**src/rtl/spi_pkg.sv**
```systemverilog
// Shared SPI definitions: master FSM state encoding and the {CPOL,CPHA} mode constants
// used by both ends of the link.
package spi_pkg;

    typedef enum logic [2:0] {
        StIdle,
        StSetup,
        StTransfer,
        StHold,
        StDone
    } spi_state_e;

    localparam logic [1:0] SpiMode0 = 2'b00;
    localparam logic [1:0] SpiMode1 = 2'b01;
    localparam logic [1:0] SpiMode2 = 2'b10;
    localparam logic [1:0] SpiMode3 = 2'b11;

    function automatic logic mode_cpol(logic [1:0] mode);
        return mode[1];
    endfunction

    function automatic logic mode_cpha(logic [1:0] mode);
        return mode[0];
    endfunction

endpackage

```
**src/rtl/spi_clk_gen.sv**
```systemverilog
// Serial clock generator: toggles spi_clk every CLK_DIV enabled cycles and flags whether
// each toggle is a leading (away from idle) or trailing (back to idle) edge.
module spi_clk_gen #(
    parameter int unsigned CLK_DIV = 4
) (
    input  logic clk_i,
    input  logic reset_i,
    input  logic en_i,
    input  logic cpol_i,
    output logic spi_clk_o,
    output logic lead_tick_o,
    output logic trail_tick_o
);

    localparam int unsigned CntW = (CLK_DIV > 1) ? $clog2(CLK_DIV) : 1;
    localparam logic [CntW-1:0] CntMax = CntW'(CLK_DIV - 1);

    logic [CntW-1:0] cnt_q, cnt_d;
    logic            spi_clk_q, spi_clk_d;
    logic            tick;

    assign tick = en_i && (cnt_q == CntMax);

    // Idle forces the counter to zero and the clock to its idle level, so every
    // enable window starts with a full half-period.
    always_comb begin
        cnt_d     = cnt_q;
        spi_clk_d = spi_clk_q;
        if (!en_i) begin
            cnt_d     = '0;
            spi_clk_d = cpol_i;
        end else if (tick) begin
            cnt_d     = '0;
            spi_clk_d = ~spi_clk_q;
        end else begin
            cnt_d = cnt_q + 1'b1;
        end
    end

    always_ff @(posedge clk_i) begin
        if (reset_i) begin
            cnt_q     <= '0;
            spi_clk_q <= cpol_i;
        end else begin
            cnt_q     <= cnt_d;
            spi_clk_q <= spi_clk_d;
        end
    end

    assign spi_clk_o    = spi_clk_q;
    assign lead_tick_o  = tick && (spi_clk_q == cpol_i);
    assign trail_tick_o = tick && (spi_clk_q != cpol_i);

endmodule

```
**src/rtl/spi_master.sv**
```systemverilog
// SPI master: accepts a word on start, frames it with cs, shifts it out MSB-first on mosi
// while capturing miso, and returns the received word with a one-cycle done pulse.
module spi_master
    import spi_pkg::*;
#(
    parameter int unsigned DATA_WIDTH = 8,
    parameter int unsigned CLK_DIV    = 4,
    parameter bit          CPOL       = 1'b0,
    parameter bit          CPHA       = 1'b0
) (
    input  logic                  clk_i,
    input  logic                  reset_i,
    input  logic                  start_i,
    input  logic [DATA_WIDTH-1:0] tx_data_i,
    output logic [DATA_WIDTH-1:0] rx_data_o,
    output logic                  busy_o,
    output logic                  done_o,
    output logic                  spi_clk_o,
    output logic                  mosi_o,
    input  logic                  miso_i,
    output logic                  cs_o
);

    localparam int unsigned CntW = (CLK_DIV > 1) ? $clog2(CLK_DIV) : 1;
    localparam logic [CntW-1:0] CntMax = CntW'(CLK_DIV - 1);
    localparam int unsigned BitW = $clog2(DATA_WIDTH + 1);
    localparam logic [1:0] Mode = {CPOL, CPHA};
    localparam bit ModeCpha = mode_cpha(Mode);
    // CPHA=0 samples on leads, so the final trailing edge arrives after DATA_WIDTH samples.
    localparam logic [BitW-1:0] LastBit =
        ModeCpha ? BitW'(DATA_WIDTH - 1) : BitW'(DATA_WIDTH);

    spi_state_e state_q, state_d;

    logic [CntW-1:0]       wait_q, wait_d;
    logic [BitW-1:0]       bit_q, bit_d;
    logic [DATA_WIDTH-1:0] tx_sh_q, tx_sh_d;
    logic [DATA_WIDTH-1:0] rx_sh_q, rx_sh_d;
    logic [DATA_WIDTH-1:0] rx_data_q, rx_data_d;
    logic                  mosi_q, mosi_d;

    logic lead_tick, trail_tick, sample_tick, shift_tick, last_edge, wait_done;

    spi_clk_gen #(
        .CLK_DIV(CLK_DIV)
    ) u_clk_gen (
        .clk_i       (clk_i),
        .reset_i     (reset_i),
        .en_i        (state_q == StTransfer),
        .cpol_i      (mode_cpol(Mode)),
        .spi_clk_o   (spi_clk_o),
        .lead_tick_o (lead_tick),
        .trail_tick_o(trail_tick)
    );

    assign sample_tick = ModeCpha ? trail_tick : lead_tick;
    assign shift_tick  = ModeCpha ? lead_tick : trail_tick;
    assign last_edge   = trail_tick && (bit_q == LastBit);
    assign wait_done   = (wait_q == CntMax);

    always_ff @(posedge clk_i) begin
        if (reset_i) begin
            state_q   <= StIdle;
            wait_q    <= '0;
            bit_q     <= '0;
            tx_sh_q   <= '0;
            rx_sh_q   <= '0;
            rx_data_q <= '0;
            mosi_q    <= 1'b0;
        end else begin
            state_q   <= state_d;
            wait_q    <= wait_d;
            bit_q     <= bit_d;
            tx_sh_q   <= tx_sh_d;
            rx_sh_q   <= rx_sh_d;
            rx_data_q <= rx_data_d;
            mosi_q    <= mosi_d;
        end
    end

    always_comb begin
        state_d = state_q;
        unique case (state_q)
            StIdle:     if (start_i) state_d = StSetup;
            StSetup:    if (wait_done) state_d = StTransfer;
            StTransfer: if (last_edge) state_d = StHold;
            StHold:     if (wait_done) state_d = StDone;
            StDone:     state_d = StIdle;
            default:    state_d = StIdle;
        endcase
    end

    always_comb begin
        wait_d    = wait_q;
        bit_d     = bit_q;
        tx_sh_d   = tx_sh_q;
        rx_sh_d   = rx_sh_q;
        rx_data_d = rx_data_q;
        mosi_d    = mosi_q;
        unique case (state_q)
            StIdle: begin
                if (start_i) begin
                    // CPHA=0 presents the MSB before the first clock edge.
                    tx_sh_d = ModeCpha ? tx_data_i : (tx_data_i << 1);
                    mosi_d  = ModeCpha ? 1'b0 : tx_data_i[DATA_WIDTH-1];
                    rx_sh_d = '0;
                    bit_d   = '0;
                    wait_d  = '0;
                end
            end
            StSetup: begin
                wait_d = wait_done ? '0 : wait_q + 1'b1;
            end
            StTransfer: begin
                if (sample_tick) begin
                    rx_sh_d = {rx_sh_q[DATA_WIDTH-2:0], miso_i};
                    bit_d   = bit_q + 1'b1;
                end
                if (shift_tick && !last_edge) begin
                    mosi_d  = tx_sh_q[DATA_WIDTH-1];
                    tx_sh_d = tx_sh_q << 1;
                end
            end
            StHold: begin
                wait_d = wait_done ? '0 : wait_q + 1'b1;
                if (wait_done) begin
                    rx_data_d = rx_sh_q;
                    mosi_d    = 1'b0;
                end
            end
            default: ;
        endcase
    end

    always_comb begin
        cs_o   = 1'b1;
        busy_o = 1'b0;
        done_o = 1'b0;
        unique case (state_q)
            StSetup, StTransfer, StHold: begin
                cs_o   = 1'b0;
                busy_o = 1'b1;
            end
            StDone:  done_o = 1'b1;
            default: ;
        endcase
    end

    assign mosi_o    = mosi_q;
    assign rx_data_o = rx_data_q;

endmodule

```
**config.mk**
```make
export PLATFORM = asap7
export DESIGN_NAME = spi_master
export DESIGN_NICKNAME = d
export VERILOG_FILES = /design/src/rtl/spi_pkg.sv /design/src/rtl/spi_clk_gen.sv /design/src/rtl/spi_master.sv
export SDC_FILE = /design/constraint.sdc
export NUM_CORES = 1
export LEC_CHECK = 0
export BUFFER_PORTS_ARGS = -buffer_cell BUFx2_ASAP7_75t_R
export CORE_AREA = 1 1 8.6 8.8
export CORNER = BC
export CTS_CLUSTER_DIAMETER = 15
export DETAILED_ROUTE_END_ITERATION = 10
export DIE_AREA = 0 0 9.6 9.8
export HOLD_SLACK_MARGIN = 6.0
export PLACE_DENSITY = 0.79
export SYNTH_ARGS = -nofsm -noshare
export SYNTH_HDL_FRONTEND = slang
export SYNTH_SLANG_ARGS = --single-unit
```
**constraint.sdc**
```tcl
# times in ps, capacitances in fF
create_clock -name clk_i -period 220 [get_ports clk_i]
set_clock_uncertainty 15 [all_clocks]
set_input_delay 11 -clock clk_i [delete_from_list [all_inputs] [get_ports clk_i]]
set_output_delay 11 -clock clk_i [all_outputs]
set_load 5 [all_outputs]
```
**asap7_excerpts/config.mk**
```make
# From asap7/config.mk (excerpt)
# The design's config.mk overrides what is set with ?=.
export DONT_USE_CELLS          = *x1p*_ASAP7* *xp*_ASAP7*
export DONT_USE_CELLS          += SDF* ICG*
export PLACE_DENSITY ?= 0.60
export MIN_ROUTING_LAYER       ?= M2
export MIN_CLK_ROUTING_LAYER   ?= M4
export MAX_ROUTING_LAYER       ?= M7
```
**asap7_excerpts/tech.lef**
```lef
# From asap7/lef/asap7_tech_1x_201209.lef (excerpt)
LAYER M1
  TYPE ROUTING ;
  DIRECTION VERTICAL ;
  PITCH 0.036 ;
  WIDTH 0.018 ;
END M1
LAYER M2
  TYPE ROUTING ;
  DIRECTION HORIZONTAL ;
  WIDTH 0.018 ;
  PITCH 0.045 0.036 ;
END M2
LAYER M3
  TYPE ROUTING ;
  DIRECTION VERTICAL ;
  PITCH 0.036 ;
  WIDTH 0.018 ;
END M3
LAYER M4
  TYPE ROUTING ;
  DIRECTION HORIZONTAL ;
  PITCH 0.048 ;
  WIDTH 0.024 ;
END M4
LAYER M5
  TYPE ROUTING ;
  DIRECTION VERTICAL ;
  PITCH 0.048 ;
  WIDTH 0.024 ;
END M5
LAYER M6
  TYPE ROUTING ;
  DIRECTION HORIZONTAL ;
  PITCH 0.064 ;
  WIDTH 0.032 ;
END M6
LAYER M7
  TYPE ROUTING ;
  DIRECTION VERTICAL ;
  PITCH 0.064 ;
  WIDTH 0.032 ;
  TYPE ROUTING ;
  DIRECTION VERTICAL ;
END M7
# From asap7/lef/asap7sc7p5t_28_R_1x_220121a.lef (excerpt)
SITE asap7sc7p5t
  CLASS CORE ;
  SIZE 0.054 BY 0.270 ;
END asap7sc7p5t
```
**asap7_excerpts/setRC.tcl**
```tcl
# From asap7/setRC.tcl (excerpt)
# kohm/um and fF/um, for estimates until the routed wires are extracted.
set_layer_rc -layer M2 -resistance 4.62311E-02 -capacitance 1.84542E-01
set_layer_rc -layer M3 -resistance 3.63251E-02 -capacitance 1.53955E-01
set_layer_rc -layer M4 -resistance 2.03083E-02 -capacitance 1.89434E-01
set_layer_rc -layer M5 -resistance 1.93005E-02 -capacitance 1.71593E-01
set_layer_rc -layer M6 -resistance 1.18619E-02 -capacitance 1.76146E-01
set_layer_rc -layer M7 -resistance 1.25311E-02 -capacitance 1.47030E-01
set_wire_rc -signal -resistance 3.23151E-02 -capacitance 1.73323E-01
set_wire_rc -clock -resistance 5.13971E-02 -capacitance 1.44549E-01
```
**asap7_excerpts/cells.lib**
```liberty
/* Excerpt of the cell library that the flow read, with its values unchanged. Cells: for some kinds
   of gate, the type with the most total area after synthesis of the first run. It also covers part
   of the worst setup path after layout of the first run. Delay tables are given for some arcs of
   that path, cut to the rows and columns near its slews and loads. All files have the units and
   conditions of the first. Everything else is left out. */
/* asap7/lib/NLDM/asap7sc7p5t_INVBUF_RVT_FF_nldm_220122.lib.gz */
library (asap7sc7p5t_INVBUF_RVT_FF_nldm_211120) {
  delay_model : table_lookup;
  capacitive_load_unit (1,ff);
  leakage_power_unit : "1pW";
  time_unit : "1ps";
  voltage_unit : "1V";
  input_threshold_pct_fall : 50;
  input_threshold_pct_rise : 50;
  nom_temperature : 0;
  nom_voltage : 0.77;
  output_threshold_pct_fall : 50;
  output_threshold_pct_rise : 50;
  slew_lower_threshold_pct_fall : 10;
  slew_lower_threshold_pct_rise : 10;
  slew_upper_threshold_pct_fall : 90;
  slew_upper_threshold_pct_rise : 90;
  operating_conditions (PVT_0P77V_0C) {
    process : 1;
    temperature : 0;
    voltage : 0.77;
  }
  lu_table_template (delay_template_7x7_x1) {
    variable_1 : input_net_transition;
    variable_2 : total_output_net_capacitance;
  }
  cell (BUFx2_ASAP7_75t_R) {
    area : 0.0729;
    pin (Y) {
      direction : output;
      function : "A";
      timing () {
        related_pin : "A";
        timing_sense : positive_unate;
        timing_type : combinational;
        cell_fall (delay_template_7x7_x1) {
          index_1 ("5, 10");
          index_2 ("2.88, 5.76, 11.52");
          values ( \
            "15.6055, 19.421, 26.363", \
            "17.2451, 21.0313, 27.9712" \
          );
        }
      }
    }
    pin (A) {
      direction : input;
      capacitance : 0.577042;
    }
  }
  cell (BUFx3_ASAP7_75t_R) {
    area : 0.08748;
    pin (Y) {
      direction : output;
      function : "A";
      timing () {
        related_pin : "A";
        timing_sense : positive_unate;
        timing_type : combinational;
        cell_fall (delay_template_7x7_x1) {
          index_1 ("20, 40");
          index_2 ("2.88, 5.76, 11.52");
          values ( \
            "18.4813, 21.196, 26.0084", \
            "23.1935, 26.0286, 30.9357" \
          );
        }
      }
    }
    pin (A) {
      direction : input;
      capacitance : 0.693513;
    }
  }
  cell (INVx1_ASAP7_75t_R) {
    area : 0.04374;
    pin (Y) {
      direction : output;
      function : "!A";
      timing () {
        related_pin : "A";
        timing_sense : negative_unate;
        timing_type : combinational;
        cell_fall (delay_template_7x7_x1) {
          index_1 ("5, 10, 20");
          index_2 ("0.72, 1.44, 2.88");
          values ( \
            "4.69356, 6.37879, 9.72935", \
            "5.91043, 7.93671, 11.3697", \
            "7.4414, 10.1602, 14.3589" \
          );
        }
      }
    }
    pin (A) {
      direction : input;
      capacitance : 0.683716;
    }
  }
}
/* asap7/lib/NLDM/asap7sc7p5t_OA_RVT_FF_nldm_211120.lib.gz */
library (asap7sc7p5t_OA_RVT_FF_nldm_211120) {
  cell (OA211x2_ASAP7_75t_R) {
    area : 0.11664;
    leakage_power () {
      value : 109.87;
    }
    pin (Y) {
      direction : output;
      function : "(A1 * B * C) + (A2 * B * C)";
    }
    pin (A1) {
      direction : input;
      capacitance : 0.541166;
    }
    pin (A2) {
      direction : input;
      capacitance : 0.570419;
    }
    pin (B) {
      direction : input;
      capacitance : 0.437017;
    }
    pin (C) {
      direction : input;
      capacitance : 0.447261;
    }
  }
}
/* asap7/lib/NLDM/asap7sc7p5t_SIMPLE_RVT_FF_nldm_211120.lib.gz */
library (asap7sc7p5t_SIMPLE_RVT_FF_nldm_250407) {
  lu_table_template (delay_template_7x7) {
    variable_1 : input_net_transition;
    variable_2 : total_output_net_capacitance;
  }
  cell (AND2x2_ASAP7_75t_R) {
    area : 0.08748;
    pin (Y) {
      direction : output;
      function : "(A * B)";
      timing () {
        related_pin : "B";
        timing_sense : positive_unate;
        timing_type : combinational;
        cell_rise (delay_template_7x7) {
          index_1 ("5, 10, 20");
          index_2 ("1.44, 2.88");
          values ( \
            "14.5526, 17.064", \
            "16.0074, 18.5079", \
            "18.674, 21.1732" \
          );
        }
      }
    }
    pin (A) {
      direction : input;
      capacitance : 0.565527;
    }
    pin (B) {
      direction : input;
      capacitance : 0.577011;
    }
  }
  cell (NAND2x1_ASAP7_75t_R) {
    area : 0.08748;
    cell_leakage_power : 73.0228;
    leakage_power () {
      value : 73.0228;
    }
    pin (Y) {
      direction : output;
      function : "(!A) + (!B)";
      timing () {
        related_pin : "B";
        timing_sense : negative_unate;
        timing_type : combinational;
        cell_rise (delay_template_7x7) {
          index_1 ("20, 40");
          index_2 ("1.44, 2.88");
          values ( \
            "12.84, 17.2648", \
            "16.99, 22.7989" \
          );
        }
      }
    }
    pin (A) {
      direction : input;
      capacitance : 1.07898;
    }
    pin (B) {
      direction : input;
      capacitance : 1.08055;
    }
  }
}
/* asap7/lib/NLDM/asap7sc7p5t_SEQ_RVT_FF_nldm_220123.lib */
library (asap7sc7p5t_SEQ_RVT_FF_nldm_220123) {
  lu_table_template (delay_template_7x7) {
    variable_1 : input_net_transition;
    variable_2 : total_output_net_capacitance;
  }
  cell (DFFHQNx1_ASAP7_75t_R) {
    area : 0.2916;
    leakage_power () {
      value : 150.698;
    }
    pin (QN) {
      direction : output;
      function : "IQN";
    }
    pin (CLK) {
      direction : input;
      capacitance : 0.52201;
    }
    pin (D) {
      direction : input;
      capacitance : 0.62135;
    }
    ff (IQN,IQNN) {
      clocked_on : "CLK";
      next_state : "!D";
    }
  }
  cell (DFFHQNx2_ASAP7_75t_R) {
    area : 0.30618;
    pin (QN) {
      direction : output;
      function : "IQN";
      timing () {
        related_pin : "CLK";
        timing_sense : non_unate;
        timing_type : rising_edge;
        cell_fall (delay_template_7x7) {
          index_1 ("20, 40");
          index_2 ("5.76, 11.52, 23.04");
          values ( \
            "54.794, 64.5851, 80.403", \
            "58.7419, 68.5314, 84.3531" \
          );
        }
      }
    }
    pin (CLK) {
      direction : input;
      capacitance : 0.521959;
    }
    pin (D) {
      direction : input;
      capacitance : 0.621553;
    }
    ff (IQN,IQNN) {
      clocked_on : "CLK";
      next_state : "!D";
    }
  }
}
```
# The excerpt's cells in the synthesized netlist of the first run
# cell count area_um2
set synth_cell_usage {}
lappend synth_cell_usage {DFFHQNx1 36 10.498}
lappend synth_cell_usage {OA211x2 17 1.983}
lappend synth_cell_usage {NAND2x1 19 1.662}
lappend synth_cell_usage {INVx1 37 1.618}
lappend synth_cell_usage {AND2x2 4 0.350}
lappend synth_cell_usage {BUFx3 4 0.350}
lappend synth_cell_usage {BUFx2 4 0.292}
lappend synth_cell_usage {{other types (30)} 107 11.854}
lappend synth_cell_usage {total 228 28.606}

# Worst setup path after layout of the first run, arc by arc
# Extracted parasitics: loads include the wires, and delays are computed at the effective capacitance, not at the whole load.
dict set report layout_path_start {
  kind {register to output}
  launch_clock_arrival_ps 39.3
}
# cell arc edges wire_delay_in_ps input_transition_ps fanout output_load_fF arc_delay_ps
set layout_path_arcs {}
lappend layout_path_arcs {DFFHQNx2 {CLK to QN} {rise to fall} 0.0 27.3 6 7.23 58.5}
lappend layout_path_arcs {BUFx3 {A to Y} {fall to fall} 0.4 33.3 13 10.92 28.2}
lappend layout_path_arcs {NAND2x1 {B to Y} {fall to rise} 1.1 23.4 2 1.75 14.5}
lappend layout_path_arcs {AND2x2 {B to Y} {rise to rise} 0.1 17.5 2 1.36 17.8}
lappend layout_path_arcs {INVx1 {A to Y} {rise to fall} 0.1 8.3 1 0.60 5.2}
lappend layout_path_arcs {BUFx2 {A to Y} {fall to fall} 0.0 5.5 1 5.23 18.6}
dict set report layout_path_end {
  arrival_ps 184.2
  required_ps 194.0
  slack_ps 9.8
}

==> results of run 1 <==
[sequential cells by signal (all words and copies together), names as in the netlist]
signal / count
rx_sh_q: 8
rx_data_o: 8
bit_q: 4
state_q: 3
wait_q: 2
u_clk_gen.cnt_q: 2
u_clk_gen.spi_clk_o: 1
tx_sh_q: 7
mosi_o: 1
[cell type report]
| class | instances | area share [%] |
|---|---|---|
| tap | 56 | 4.78 |
| multi-input combinational | 139 | 43.3 |
| clock buffer | 7 | 2.43 |
| sequential | 36 | 30.8 |
| inverter | 38 | 4.95 |
| timing repair buffer | 60 | 13.4 |
| clock inverter | 1 | 0.299 |
[layout by cell type (no fill, tap or decap), types with 2 or more instances in the layout]
cell type  count
AOI21x1       10
AND3x1         8
OA21x2        13
AND4x2         2
BUFx2         54
DFFHQNx1      35
OR3x1         14
OA211x2       17
NAND2x1       19
BUFx3         10
XNOR2x2        2
OR5x1          2
OR3x4          6
INVx1         37
OR2x2          7
AO21x1        11
AND2x2         4
NOR2x1         6
OA221x2        2
BUFx12         2
AND5x1         2
[how the worst max path moves through the flow]
stage	from	endpoint	slack (ps)	cells after the start
CTS	state_q[1]$_SDFFE_PP0P_	cs_o	6	5
floorplan	wait_q[0]$_SDFFE_PP0P_	rx_data_o[2]$_SDFFE_PP0P_	37	6
global route	state_q[1]$_SDFFE_PP0P_	cs_o	4	5
detailed placement	state_q[2]$_SDFFE_PP0P_	tx_sh_q[2]$_SDFFE_PP0P_	28	5
global placement	state_q[2]$_SDFFE_PP0P_	wait_q[1]$_SDFFE_PP0P_	29	4
finish	state_q[1]$_SDFFE_PP0P_	cs_o	10	5
[cells by family (layout without fill, tap and decap cells)]
kind of cell,after synthesis,count (layout)
AO/OA/AOI/OAI,58,58
XOR/XNOR,3,3
buffers and inverters,53,106
flip-flops,36,36
AND/OR/NAND/NOR,78,78
[through the flow]
step                worst slack [ps]  cell area (um2)
global route                    3.76             34.2
detailed placement              27.8             31.4
CTS                             6.12             34.2
floorplan                       36.6             28.6
global placement                29.4             31.4
finish                          9.79             34.2
[metal layers]
metal	GRT usage [%]	vias to the layer above	share of wire, %
M1	-	869	-
M2	15.4	1058	38
M3	12.7	97	48
M4	2.28	26	9.3
M5	2.68	2	4.6
M6	0	0	0
M7	0	-	0
[power by group through the flow]
| stage | registers (uW) | clock network (uW) | logic [uW] |
|---|---|---|---|
| finish | 256 | 187 | 72.7 |
| global route | 256 | 196 | 76.1 |
| CTS | 256 | 189 | 72.7 |
| detailed placement | 266 | 0 | 64.0 |
| global placement | 266 | 0 | 63.6 |
| floorplan | 265 | 0 | 53.8 |
[timing repair]
item | CTS | global route
setup endpoints to repair | 0 | 1
endpoints found under the hold margin | 20 | 0
hold buffers | 25 | 0
gates resized for setup | 0 | 1
[worst reg2reg max path: stages (launching register included)]
cell and delay, ps:
DFFHQNx2 58, INVx3 15, AND5x1 38, BUFx6f 23
NAND2x1 9, BUFx2 15, AOI21x1 8, BUFx2 15
==> metrics.md, run 1 <==
| Metric | Value |
|---|---|
| Status | finished clean |
| Clock root buffer | BUFx2 |
| Power after layout | 515 uW |
| Min-delay src | tx_data_i[7] |
| Routed M2 length | about 190 um |
| Inst Count DP | 304 |
| R2R cell count | 7 |
| Worst slew margin | 82.7% |
| Final Non-Filler Cells | around 340 |
| Global route overflow | 0 |
| Worst slew pin tran | between 50 and 60 ps |
| Worst Setup End Kind | primary output |
| Total GRT Usage | 6.76% |
| Hold path endpoint | mosi_o$_SDFFE_PP0P_ |
| Synth top cells by count | INVx1, DFFHQNx1, NAND2x1 |
| Ys async rst share | 0% |
| Register area | ~11 um2 |
| Min Tclk post-route | roughly 210 ps |
| # Max-Cap Violations | 0 |
| Vias | roughly 2000 |
| Clock Power Share | a little over a third |
| Synth area leaders | DFFHQNx1, OA211x2, NAND2x1 |
| Final #Nets | 292 |
| Synthesized-area fraction occupied by adder cells | 0% |
| Fin. max-slew vios | 0 |
| Worst path cell trace | BUFx3, NAND2x1, AND2x2, INVx1, BUFx2 |
| Ports | 25 |
| Fin Hold WS | 12.8 ps |
| Number of synthesis warnings | 1 |
| Top Family by Delay on Critical Path | flip-flops |
| DRT Wirelength | 482 um |
| Buf/Inv on CP | 3 |
| Routed M3 length | ~230 um |
| Area Overhead vs Synth | 19.5% |
| Antenna diodes | 0 |
| Number of fill cells | 309 |
| Cell area after synthesis | 28.6 um2 |
| Core area | between 50 and 60 um2 |
| Net Count, Synth | 240 |
| Clock Sinks | 36 |
| Tightest Hold Check Type | in -> reg |
| Synth area leader | DFFHQNx1 |
| R2R setup slack | 16 ps |
| Worst r2r src | state_q[1]$_SDFFE_PP0P_ |
| CTS H-tree depth | 2 |
| M4 WL | 45 um |
| Main combinational cell family by area after synthesis | simple AND/OR/NAND/NOR gates |
| Seq/Total Area, Yosys | between 30% and 40% |
| Post-CTS setup buffers | 0 |
| DR WL/cell | roughly 1.4 um |
| Top-count cell post-synth | INVx1 |
| CTS tree | built |
| Peak supply drop | 4190 uV |
| Total negative slack | 0 ps |
| Clock Path Buffers | 2 |
| Vias in the first global route | 2002 |
| Routability congestion estimate | 0.532 |
| CP max-delay cell | DFFHQNx2 |
| Setup CP Type | reg -> out |
| First-pass GRT wire length | 837 um |
| Lkg Pwr | 0.0221 uW |
| Avg Cell Area, Syn | between 0.1 and 0.15 um2 |
| Cells after Synth | 228 |
| PD cells | 15100 nW/um2 |
| Critical Path RT | 194 ps |
| Xor/xnor share of the synthesized area | under 10% |
| Final hold vios | 0 |
| P_int | ~390 uW |
| Prevailing post-synth register cell | DFFHQNx1 |
| CP startpoint kind | flop |
| Pin count of the biggest net entering global routing | 25 |
| Post-DP HPWL | between 300 and 400 um |
| TritonCTS Buffers | 5 |
| Crit-path max FO | 13 |
| # setup viols final | 0 |
| Initial DRC Count | 84 |
| Vias/cell | roughly 6.1 |
| Combinational group share of total power | 14.1% |
| DR DRC count | 0 |
| Row count | 28 |
| Height of the die | 9.80 um |
| Share of power burned in registers | about 50% |
| RSZ-0062 raised after global routing | no |
| Worst EP arrival | 184 ps |
| Worst R2R End | rx_sh_q[0]$_SDFFE_PP0P_ |
| Cell variety after synth | 37 |
| Peak Freq | 4760 MHz |
| Hold path depth | 5 |
| Initial Utilization | 50.1% |
| Sw Pwr | about 130 uW |
| Post-synthesis compound-gate area fraction | 23.8% |
| Post-route ant nets | 0 |
| Worst-Skew Late Latency | approximately 39 ps |
| CTS clk-pin slew, worst paths | 27 ps |
| Port bufs | 24 |
| #FFs+latches synth | 36 |
| Core Util, Final | 59.8% |
| Top cell type's share of synthesized area | ~37% |
| Simple-gate portion of the synthesized area | 26.4% |
| Area of the multi-input gates | 14.8 um2 |
| DRT Pass-1 Iters | 4 |
| Die boundary width | about 9.6 um |
| Die ar. | roughly 94 um2 |
| Switching Fraction | 24.7% |
| Crit path largest cell delay | 58 ps |
| Share of cells above drive strength 1 | 46.6% |
| Final worst-path cycle share | 95.5% |
No activity file was read; power rests on OpenSTA's default activity.
==> run 2: changes to the inputs <==
--- a/config.mk
+++ b/config.mk
@@ -6,6 +6,7 @@
 export NUM_CORES = 1
 export LEC_CHECK = 0
 export BUFFER_PORTS_ARGS = -buffer_cell BUFx2_ASAP7_75t_R
+export CAP_MARGIN = 20
 export CORE_AREA = 1 1 8.6 8.8
 export CORNER = BC
 export CTS_CLUSTER_DIAMETER = 15
@@ -13,6 +14,7 @@
 export DIE_AREA = 0 0 9.6 9.8
 export HOLD_SLACK_MARGIN = 6.0
 export PLACE_DENSITY = 0.79
+export RECOVER_POWER = 50
 export SYNTH_ARGS = -nofsm -noshare
 export SYNTH_HDL_FRONTEND = slang
 export SYNTH_SLANG_ARGS = --single-unit
==> run 2 against run 1 <==
Global-route usage stayed put. Sequential power is essentially flat. First-iteration DRC count shrank 12%. Largest cell class unchanged. Count of clock-buffer cells in the layout unchanged. Final cell count unchanged. Flip-flop and latch count did not move. Power about the same. Largest power group unchanged.
==> metrics.md, run 2 (synthesis results as in run 1) <==
| Metric | Value |
|---|---|
| Worst Setup End Kind | flop |
| Antenna diodes | 0 (unchanged) |
| DRT Wirelength | 488 um (+1.2%) |
| Commonest non-fill, non-tap cell in the layout | BUFx2 |
| Vias in the first global route | 2002 (unchanged) |
| Register area | 10.5 um2 (unchanged) |
| Clock Sinks | 36 (unchanged) |
| Final #Nets | 292 (unchanged) |
| CTS tree | built |
| DRT Pass-1 Iters | 4 (unchanged) |
| Setup Slack @ Placement | 27.8 ps (unchanged) |
| DR DRC count | 0 (unchanged) |
| Status | finished clean |
| Core area | 57.2 um2 (unchanged) |
| # setup viols final | 0 (unchanged) |
| R2R setup slack | 7 ps (-9 ps) |
| Area of the multi-input gates | 14.7 um2 (-0.49%) |
| CTS clk-pin slew, worst paths | 28 ps (about the same) |
| Total GRT Usage | 6.76% (unchanged) |
| Lkg Pwr | 0.0220 uW (-0.57%) |
| Tightest Hold Check Type | in -> reg |
| Total negative slack | 0 ps (unchanged) |
| DR WL/cell | 1.45 um (+1.2%) |
| Peak Freq | 4690 MHz (-1.4%) |
| Vias/cell | 6.18 (+1.5%) |
| Clock root buffer | BUFx2 |
| Most frequent cells in the layout | BUFx2, INVx1, DFFHQNx1 |
| Die boundary width | 9.60 um (unchanged) |
| Die ar. | 94.1 um2 (unchanged) |
| Clock Path Buffers | 2 (unchanged) |
| CP startpoint kind | flop |
| Routability congestion estimate | 0.532 (unchanged) |
| CTS H-tree depth | 2 (unchanged) |
| Port bufs | 24 (unchanged) |
| Power after layout | 516 uW (about the same) |
| Pin count of the biggest net entering global routing | 25 (unchanged) |
| Area Overhead vs Synth | 19.1% |
| RSZ-0062 raised after global routing | no |
| Worst slew pin tran | 85.3 ps (+29.9 ps) |
| Final hold vios | 0 (unchanged) |
| Ports | 25 (unchanged) |
| Critical Path RT | 237 ps (+43 ps) |
| Worst slew margin | 73.3% (-9.3 points) |
| Row count | 28 (unchanged) |
| Global route overflow | 0 (unchanged) |
| Initial Utilization | 50.1% (unchanged) |
| # Max-Cap Violations | 0 (unchanged) |
| TritonCTS Buffers | 5 (unchanged) |
| Post-CTS setup buffers | 0 (unchanged) |
| Final Worst Setup Slack | 6.74 ps (-3.05 ps) |
| Peak supply drop | 4190 uV (about the same) |
| First-pass GRT wire length | 837 um (unchanged) |
| Fin. max-slew vios | 0 (unchanged) |
| Min Tclk post-route | 213 ps (+3.05 ps) |
| Height of the die | 9.80 um (unchanged) |
| Vias | 2082 (+1.5%) |
| Initial DRC Count | 74 (-12%) |
| Final Non-Filler Cells | 337 (unchanged) |
| Number of fill cells | 308 (-0.32%) |
| Inst Count DP | 304 (unchanged) |
| Post-DP HPWL | 328 um (unchanged) |
| Share of cells above drive strength 1 | 45.9% (-0.71 points) |
| Worst EP arrival | 230 ps (+46 ps) |
| Post-route ant nets | 0 (unchanged) |
| Setup CP Type | reg -> reg |
| Final worst-path cycle share | 96.9% (+1.4 points) |
| Worst-Skew Late Latency | 39 ps (about the same) |
| Crit-path max FO | 16 (+3) |
| PD cells | 15100 nW/um2 (+0.33%) |
==> run 2: metal layers <==
metal / share of wire (%) / track usage, % / vias up / wire, um
M6: 0 / 0 / 0 / 0
M7: 0 / 0 / - / 0
M2: 37 / 15.4 / 1064 / 180
M3: 48 / 12.7 / 125 / 233
M4: 11 / 2.28 / 24 / 52
M5: 4.5 / 2.68 / 0 / 22
M1: - / - / 869 / -
==> run 2: layout make-up <==
cell class | instances | area share (%)
clock inverters | 1 | 0.300
flip-flops and latches | 36 | 30.9
inverters | 38 | 4.96
well taps | 56 | 4.79
multi-input cells | 139 | 43.3
clock buffers | 7 | 2.44
repair buffers | 60 | 13.4
==> run 2: final timing paths <==
check                                             start                       to  cells past startpoint
worst max-delay path            state_q[2]$_SDFFE_PP0P_  rx_sh_q[0]$_SDFFE_PP0P_                      5
worst min-delay path                       tx_data_i[7]      mosi_o$_SDFFE_PP0P_                      5
worst max register to register  state_q[2]$_SDFFE_PP0P_  rx_sh_q[0]$_SDFFE_PP0P_                      5
worst min register to register  rx_sh_q[6]$_SDFFE_PP0P_  rx_sh_q[6]$_SDFFE_PP0P_                      2
==> run 2: repair_timing <==
item / CTS / global route
gates resized for setup: 0 / 1
hold endpoints to repair: 20 / 0
endpoints found under the setup margin: 0 / 1
hold buffers: 25 / 0
==> run 2: stage by stage <==
stage / area [um2] / hold slack (ps) / utilization [%]
final: 34.1 / 12.9 / 59.6
after global routing: 34.1 / 12.1 / 59.6
after CTS: 34.2 / 12.1 / 59.8
after detailed placement: 31.4 / 15.3 / 54.9
after global placement: 31.4 / 15.0 / 54.9
after floorplan: 28.6 / 1.07 / -
==> run 2: power by group <==
| group | total (uW) | internal (uW) | switching (uW) |
|---|---|---|---|
| combinational | 72.2 | 39.3 | 33.0 |
| clock | 188 | 96.2 | 91.3 |
| sequential | 256 | 252 | 3.39 |
| total | 516 | 388 | 128 |
==> run 2: critical path: stages, from the launching register on <==
cell	delay (ps)
DFFHQNx1	61
AND4x1	48
BUFx3	30
OR3x1	23
AOI21x1	9
BUFx2	15
==> run 3: changes to the inputs <==
--- a/config.mk
+++ b/config.mk
@@ -5,15 +5,16 @@
 export SDC_FILE = /design/constraint.sdc
 export NUM_CORES = 1
 export LEC_CHECK = 0
+export ABC_AREA = 1
 export BUFFER_PORTS_ARGS = -buffer_cell BUFx2_ASAP7_75t_R
 export CAP_MARGIN = 20
-export CORE_AREA = 1 1 8.6 8.8
+export CORE_AREA = 1 1 8.7 8.9
 export CORNER = BC
 export CTS_CLUSTER_DIAMETER = 15
 export DETAILED_ROUTE_END_ITERATION = 10
-export DIE_AREA = 0 0 9.6 9.8
+export DIE_AREA = 0 0 9.7 9.9
 export HOLD_SLACK_MARGIN = 6.0
-export PLACE_DENSITY = 0.79
+export PLACE_DENSITY = 0.78
 export RECOVER_POWER = 50
 export SYNTH_ARGS = -nofsm -noshare
 export SYNTH_HDL_FRONTEND = slang
==> run 3 against run 2 <==
Worst hold slack got worse by 6.7 ps. Register-to-register slack about the same. Final cell count grew 0.30%. Global-route usage shrank 0.18 points. Synthesized area increased by 1.5%. Largest cell class unchanged. Highest routed layer unchanged.
==> metrics.md, run 3 <==
| Metric | Value |
|---|---|
| Antenna diodes | 0 (unchanged) |
| Avg Cell Area, Syn | 0.127 um2 (+1.1%) |
| Height of the die | 9.90 um (+1.0%) |
| Combinational group share of total power | 42.2% (+28 points) |
| Fin. max-slew vios | 0 (unchanged) |
| Global route overflow | 0 (unchanged) |
| Vias/cell | 6.11 (-1.1%) |
| DRT Wirelength | 482 um (-1.2%) |
| Worst EP arrival | 230 ps (about the same) |
| Worst slew pin tran | 69.9 ps (-15.4 ps) |
| Net Count, Synth | 241 (+0.42%) |
| Total GRT Usage | 6.58% (-0.18 points) |
| CTS tree | built |
| Top-count cell post-synth | DFFHQNx1 |
| #FFs+latches synth | 36 (unchanged) |
| # Max-Cap Violations | 0 (unchanged) |
| Setup CP Type | reg -> reg |
| First-pass GRT wire length | 843 um (+0.72%) |
| Fin Hold WS | 6.23 ps (-6.69 ps) |
| Initial DRC Count | 37 (-50%) |
| Ports | 25 (unchanged) |
| Prevailing post-synth register cell | DFFHQNx1 |
| Vias in the first global route | 2027 (+1.2%) |
| Area of the multi-input gates | 15.5 um2 (+5.3%) |
| Final #Nets | 293 (+0.34%) |
| Worst-Skew Late Latency | 40 ps (about the same) |
| Sw Pwr | 370 uW (+190%) |
| DR DRC count | 0 (unchanged) |
| Post-route ant nets | 0 (unchanged) |
| Critical Path RT | 238 ps (+2 ps) |
| CP startpoint kind | flop |
| Ys async rst share | 0% (unchanged) |
| Synth top cells by count | DFFHQNx1, INVx1, NOR2x1 |
| Global routing's busiest layer | M2 |
| Vias | 2066 (-0.77%) |
| DP Area | 31.5 um2 (+0.28%) |
| P_int | 542 uW (+40%) |
| Min Tclk post-route | 212 ps (-1.29 ps) |
| Post-DP HPWL | 334 um (+2.0%) |
| Final hold vios | 0 (unchanged) |
| Post_cts resized | 0 (unchanged) |
| Inst Count DP | 300 (-1.3%) |
| Clock Path Buffers | 2 (unchanged) |
| Row count | 28 (unchanged) |
| Port bufs | 24 (unchanged) |
| Most frequent cells in the layout | BUFx2, DFFHQNx1, INVx1 |
| Share of cells above drive strength 1 | 37.6% (-8.3 points) |
| DR WL/cell | 1.43 um (-1.5%) |
| Total negative slack | 0 ps (unchanged) |
| Worst Setup End Kind | flop |
| M3 GRT Util | 13.1% (+0.36 points) |
| Number of synthesis warnings | 1 (unchanged) |
| Routability congestion estimate | 0.507 (-4.5%) |
| Cell variety after synth | 30 (-19%) |
| Number of fill cells | 314 (+1.9%) |
| Worst slew margin | 78.1% (+4.8 points) |
| Cells after Synth | 229 (+0.44%) |
| Core area | 58.0 um2 (+1.4%) |
| DRT Pass-1 Iters | 2 (-2) |
| Initial Utilization | 50.1% (about the same) |
| Pin count of the biggest net entering global routing | 25 (unchanged) |
| Seq/Total Area, Yosys | 36.1% (-0.55 points) |
| CTS H-tree depth | 2 (unchanged) |
| Synth area leader | DFFHQNx1 |
| Tightest Hold Check Type | in -> reg |
| Clock root buffer | BUFx2 |
| Clock Sinks | 36 (unchanged) |
| Die ar. | 96.0 um2 (+2.1%) |
| TritonCTS Buffers | 5 (unchanged) |
| Final Non-Filler Cells | 338 (+0.30%) |
| Top cell type's share of synthesized area | 36.1% (-0.55 points) |
| RSZ-0062 raised after global routing | no |
| Area Overhead vs Synth | 19.4% |
| Switching Fraction | 40.6% (+16 points) |
| Clock Power Share | 21.8% (-15 points) |
| CTS clk-pin slew, worst paths | 29 ps (about the same) |
| Lkg Pwr | 0.0208 uW (-5.2%) |
| Global Route M4 Usage | 1.65% (-0.63 points) |
| Peak supply drop | 5970 uV (+43%) |
| Peak Freq | 4720 MHz (+0.61%) |
| Power after layout | 912 uW (+77%) |
| Commonest non-fill, non-tap cell in the layout | BUFx2 |
| Crit-path max FO | 8 (-8) |
| M2 usage | 14.3% (-1.1 points) |
| Design area | 34.7 um2 (+1.8%) |
| Synth area leaders | DFFHQNx1, AOI21x1, NOR2x1 |
| Share of power burned in registers | 36.0% (-14 points) |
| Register area | 10.5 um2 (-0.14%) |
| Die boundary width | 9.70 um (+1.0%) |
| Cell area after synthesis | 29.0 um2 (+1.5%) |
| # setup viols final | 0 (unchanged) |
| Final worst-path cycle share | 96.4% (-0.58 points) |
| Status | finished clean |
| PD cells | 26300 nW/um2 (+74%) |
run 3: changes by cell type after synthesis, moves of 6 or more:
| cell | delta |
|---|---|
| OR3x1 | -14 |
| OA21x2 | -7 |
| OR2x2 | -7 |
| AO21x1 | +11 |
| INVx1 | -9 |
| AOI21x1 | +10 |
| OR4x1 | +6 |
| OA211x2 | -8 |
| OR3x4 | -6 |
| NOR2x1 | +19 |
run 3: cell families after synthesis:
group / Yosys count / synth area share, %
AND/OR/NAND/NOR: 78 / 27.5
buffers and inverters: 47 / 10.4
AO/OA/AOI/OAI: 68 / 26.0
flip-flops: 36 / 36.1
run 3: final cells by class:
cell class,instances,area share (%)
Multi-Input combinational cell,146,44.8
Tap cell,56,4.71
Sequential cell,36,30.3
Clock buffer,6,2.31
Timing Repair Buffer,60,13.0
Inverter,32,4.33
Clock inverter,2,0.547
run 3: metrics by stage:
step,utilization [%],worst slack (ps)
2_1_floorplan,-,27.0
3_3_place_gp,54.3,13.0
3_5_place_dp,54.3,10.1
4_1_cts,59.8,8.57
5_1_grt,59.8,1.10
6_report,59.8,8.03
run 3: critical path, stage by stage (launching register included):
cell      delay, ps
DFFHQNx1         66
NAND3x2          36
AO21x1           32
AND2x2           23
NAND2x1           8
AOI21x1           9
BUFx2            15
run 3: path summary, 6_finish.rpt:
check / from / end / slack, ps / depth (start not counted)
max: state_q[2]$_SDFFE_PP0P_ / bit_q[2]$_SDFFE_PP0P_ / 8 / 6
min: start_i / wait_q[0]$_SDFFE_PP0P_ / 6 / 6
max reg2reg: state_q[2]$_SDFFE_PP0P_ / bit_q[2]$_SDFFE_PP0P_ / 8 / 6
min reg2reg: u_clk_gen.cnt_q[0]$_SDFF_PP0_ / u_clk_gen.cnt_q[0]$_SDFF_PP0_ / 29 / 1
run 3: repair_timing:
action                                 in CTS  in global routing
endpoints found under the hold margin      24                  0
hold buffers                               30                  0
setup buffers                               0                  0
run 3: power by group through the flow:
stage                     combinational (uW)  sequential [uW]  clock, uW
after floorplan                          358              328          0
after global placement                   368              338          0
after detailed placement                 371              339          0
after CTS                                385              328        199
after global routing                     402              331        207
final                                    384              328        199
run 3: per-layer routing:
| metal | part of all wire, % | routed length (um) |
|---|---|---|
| M2 | 41 | 197 |
| M3 | 48 | 230 |
| M4 | 5.6 | 27 |
| M5 | 5.4 | 26 |
| M6 | 0 | 0 |
| M7 | 0 | 0 |
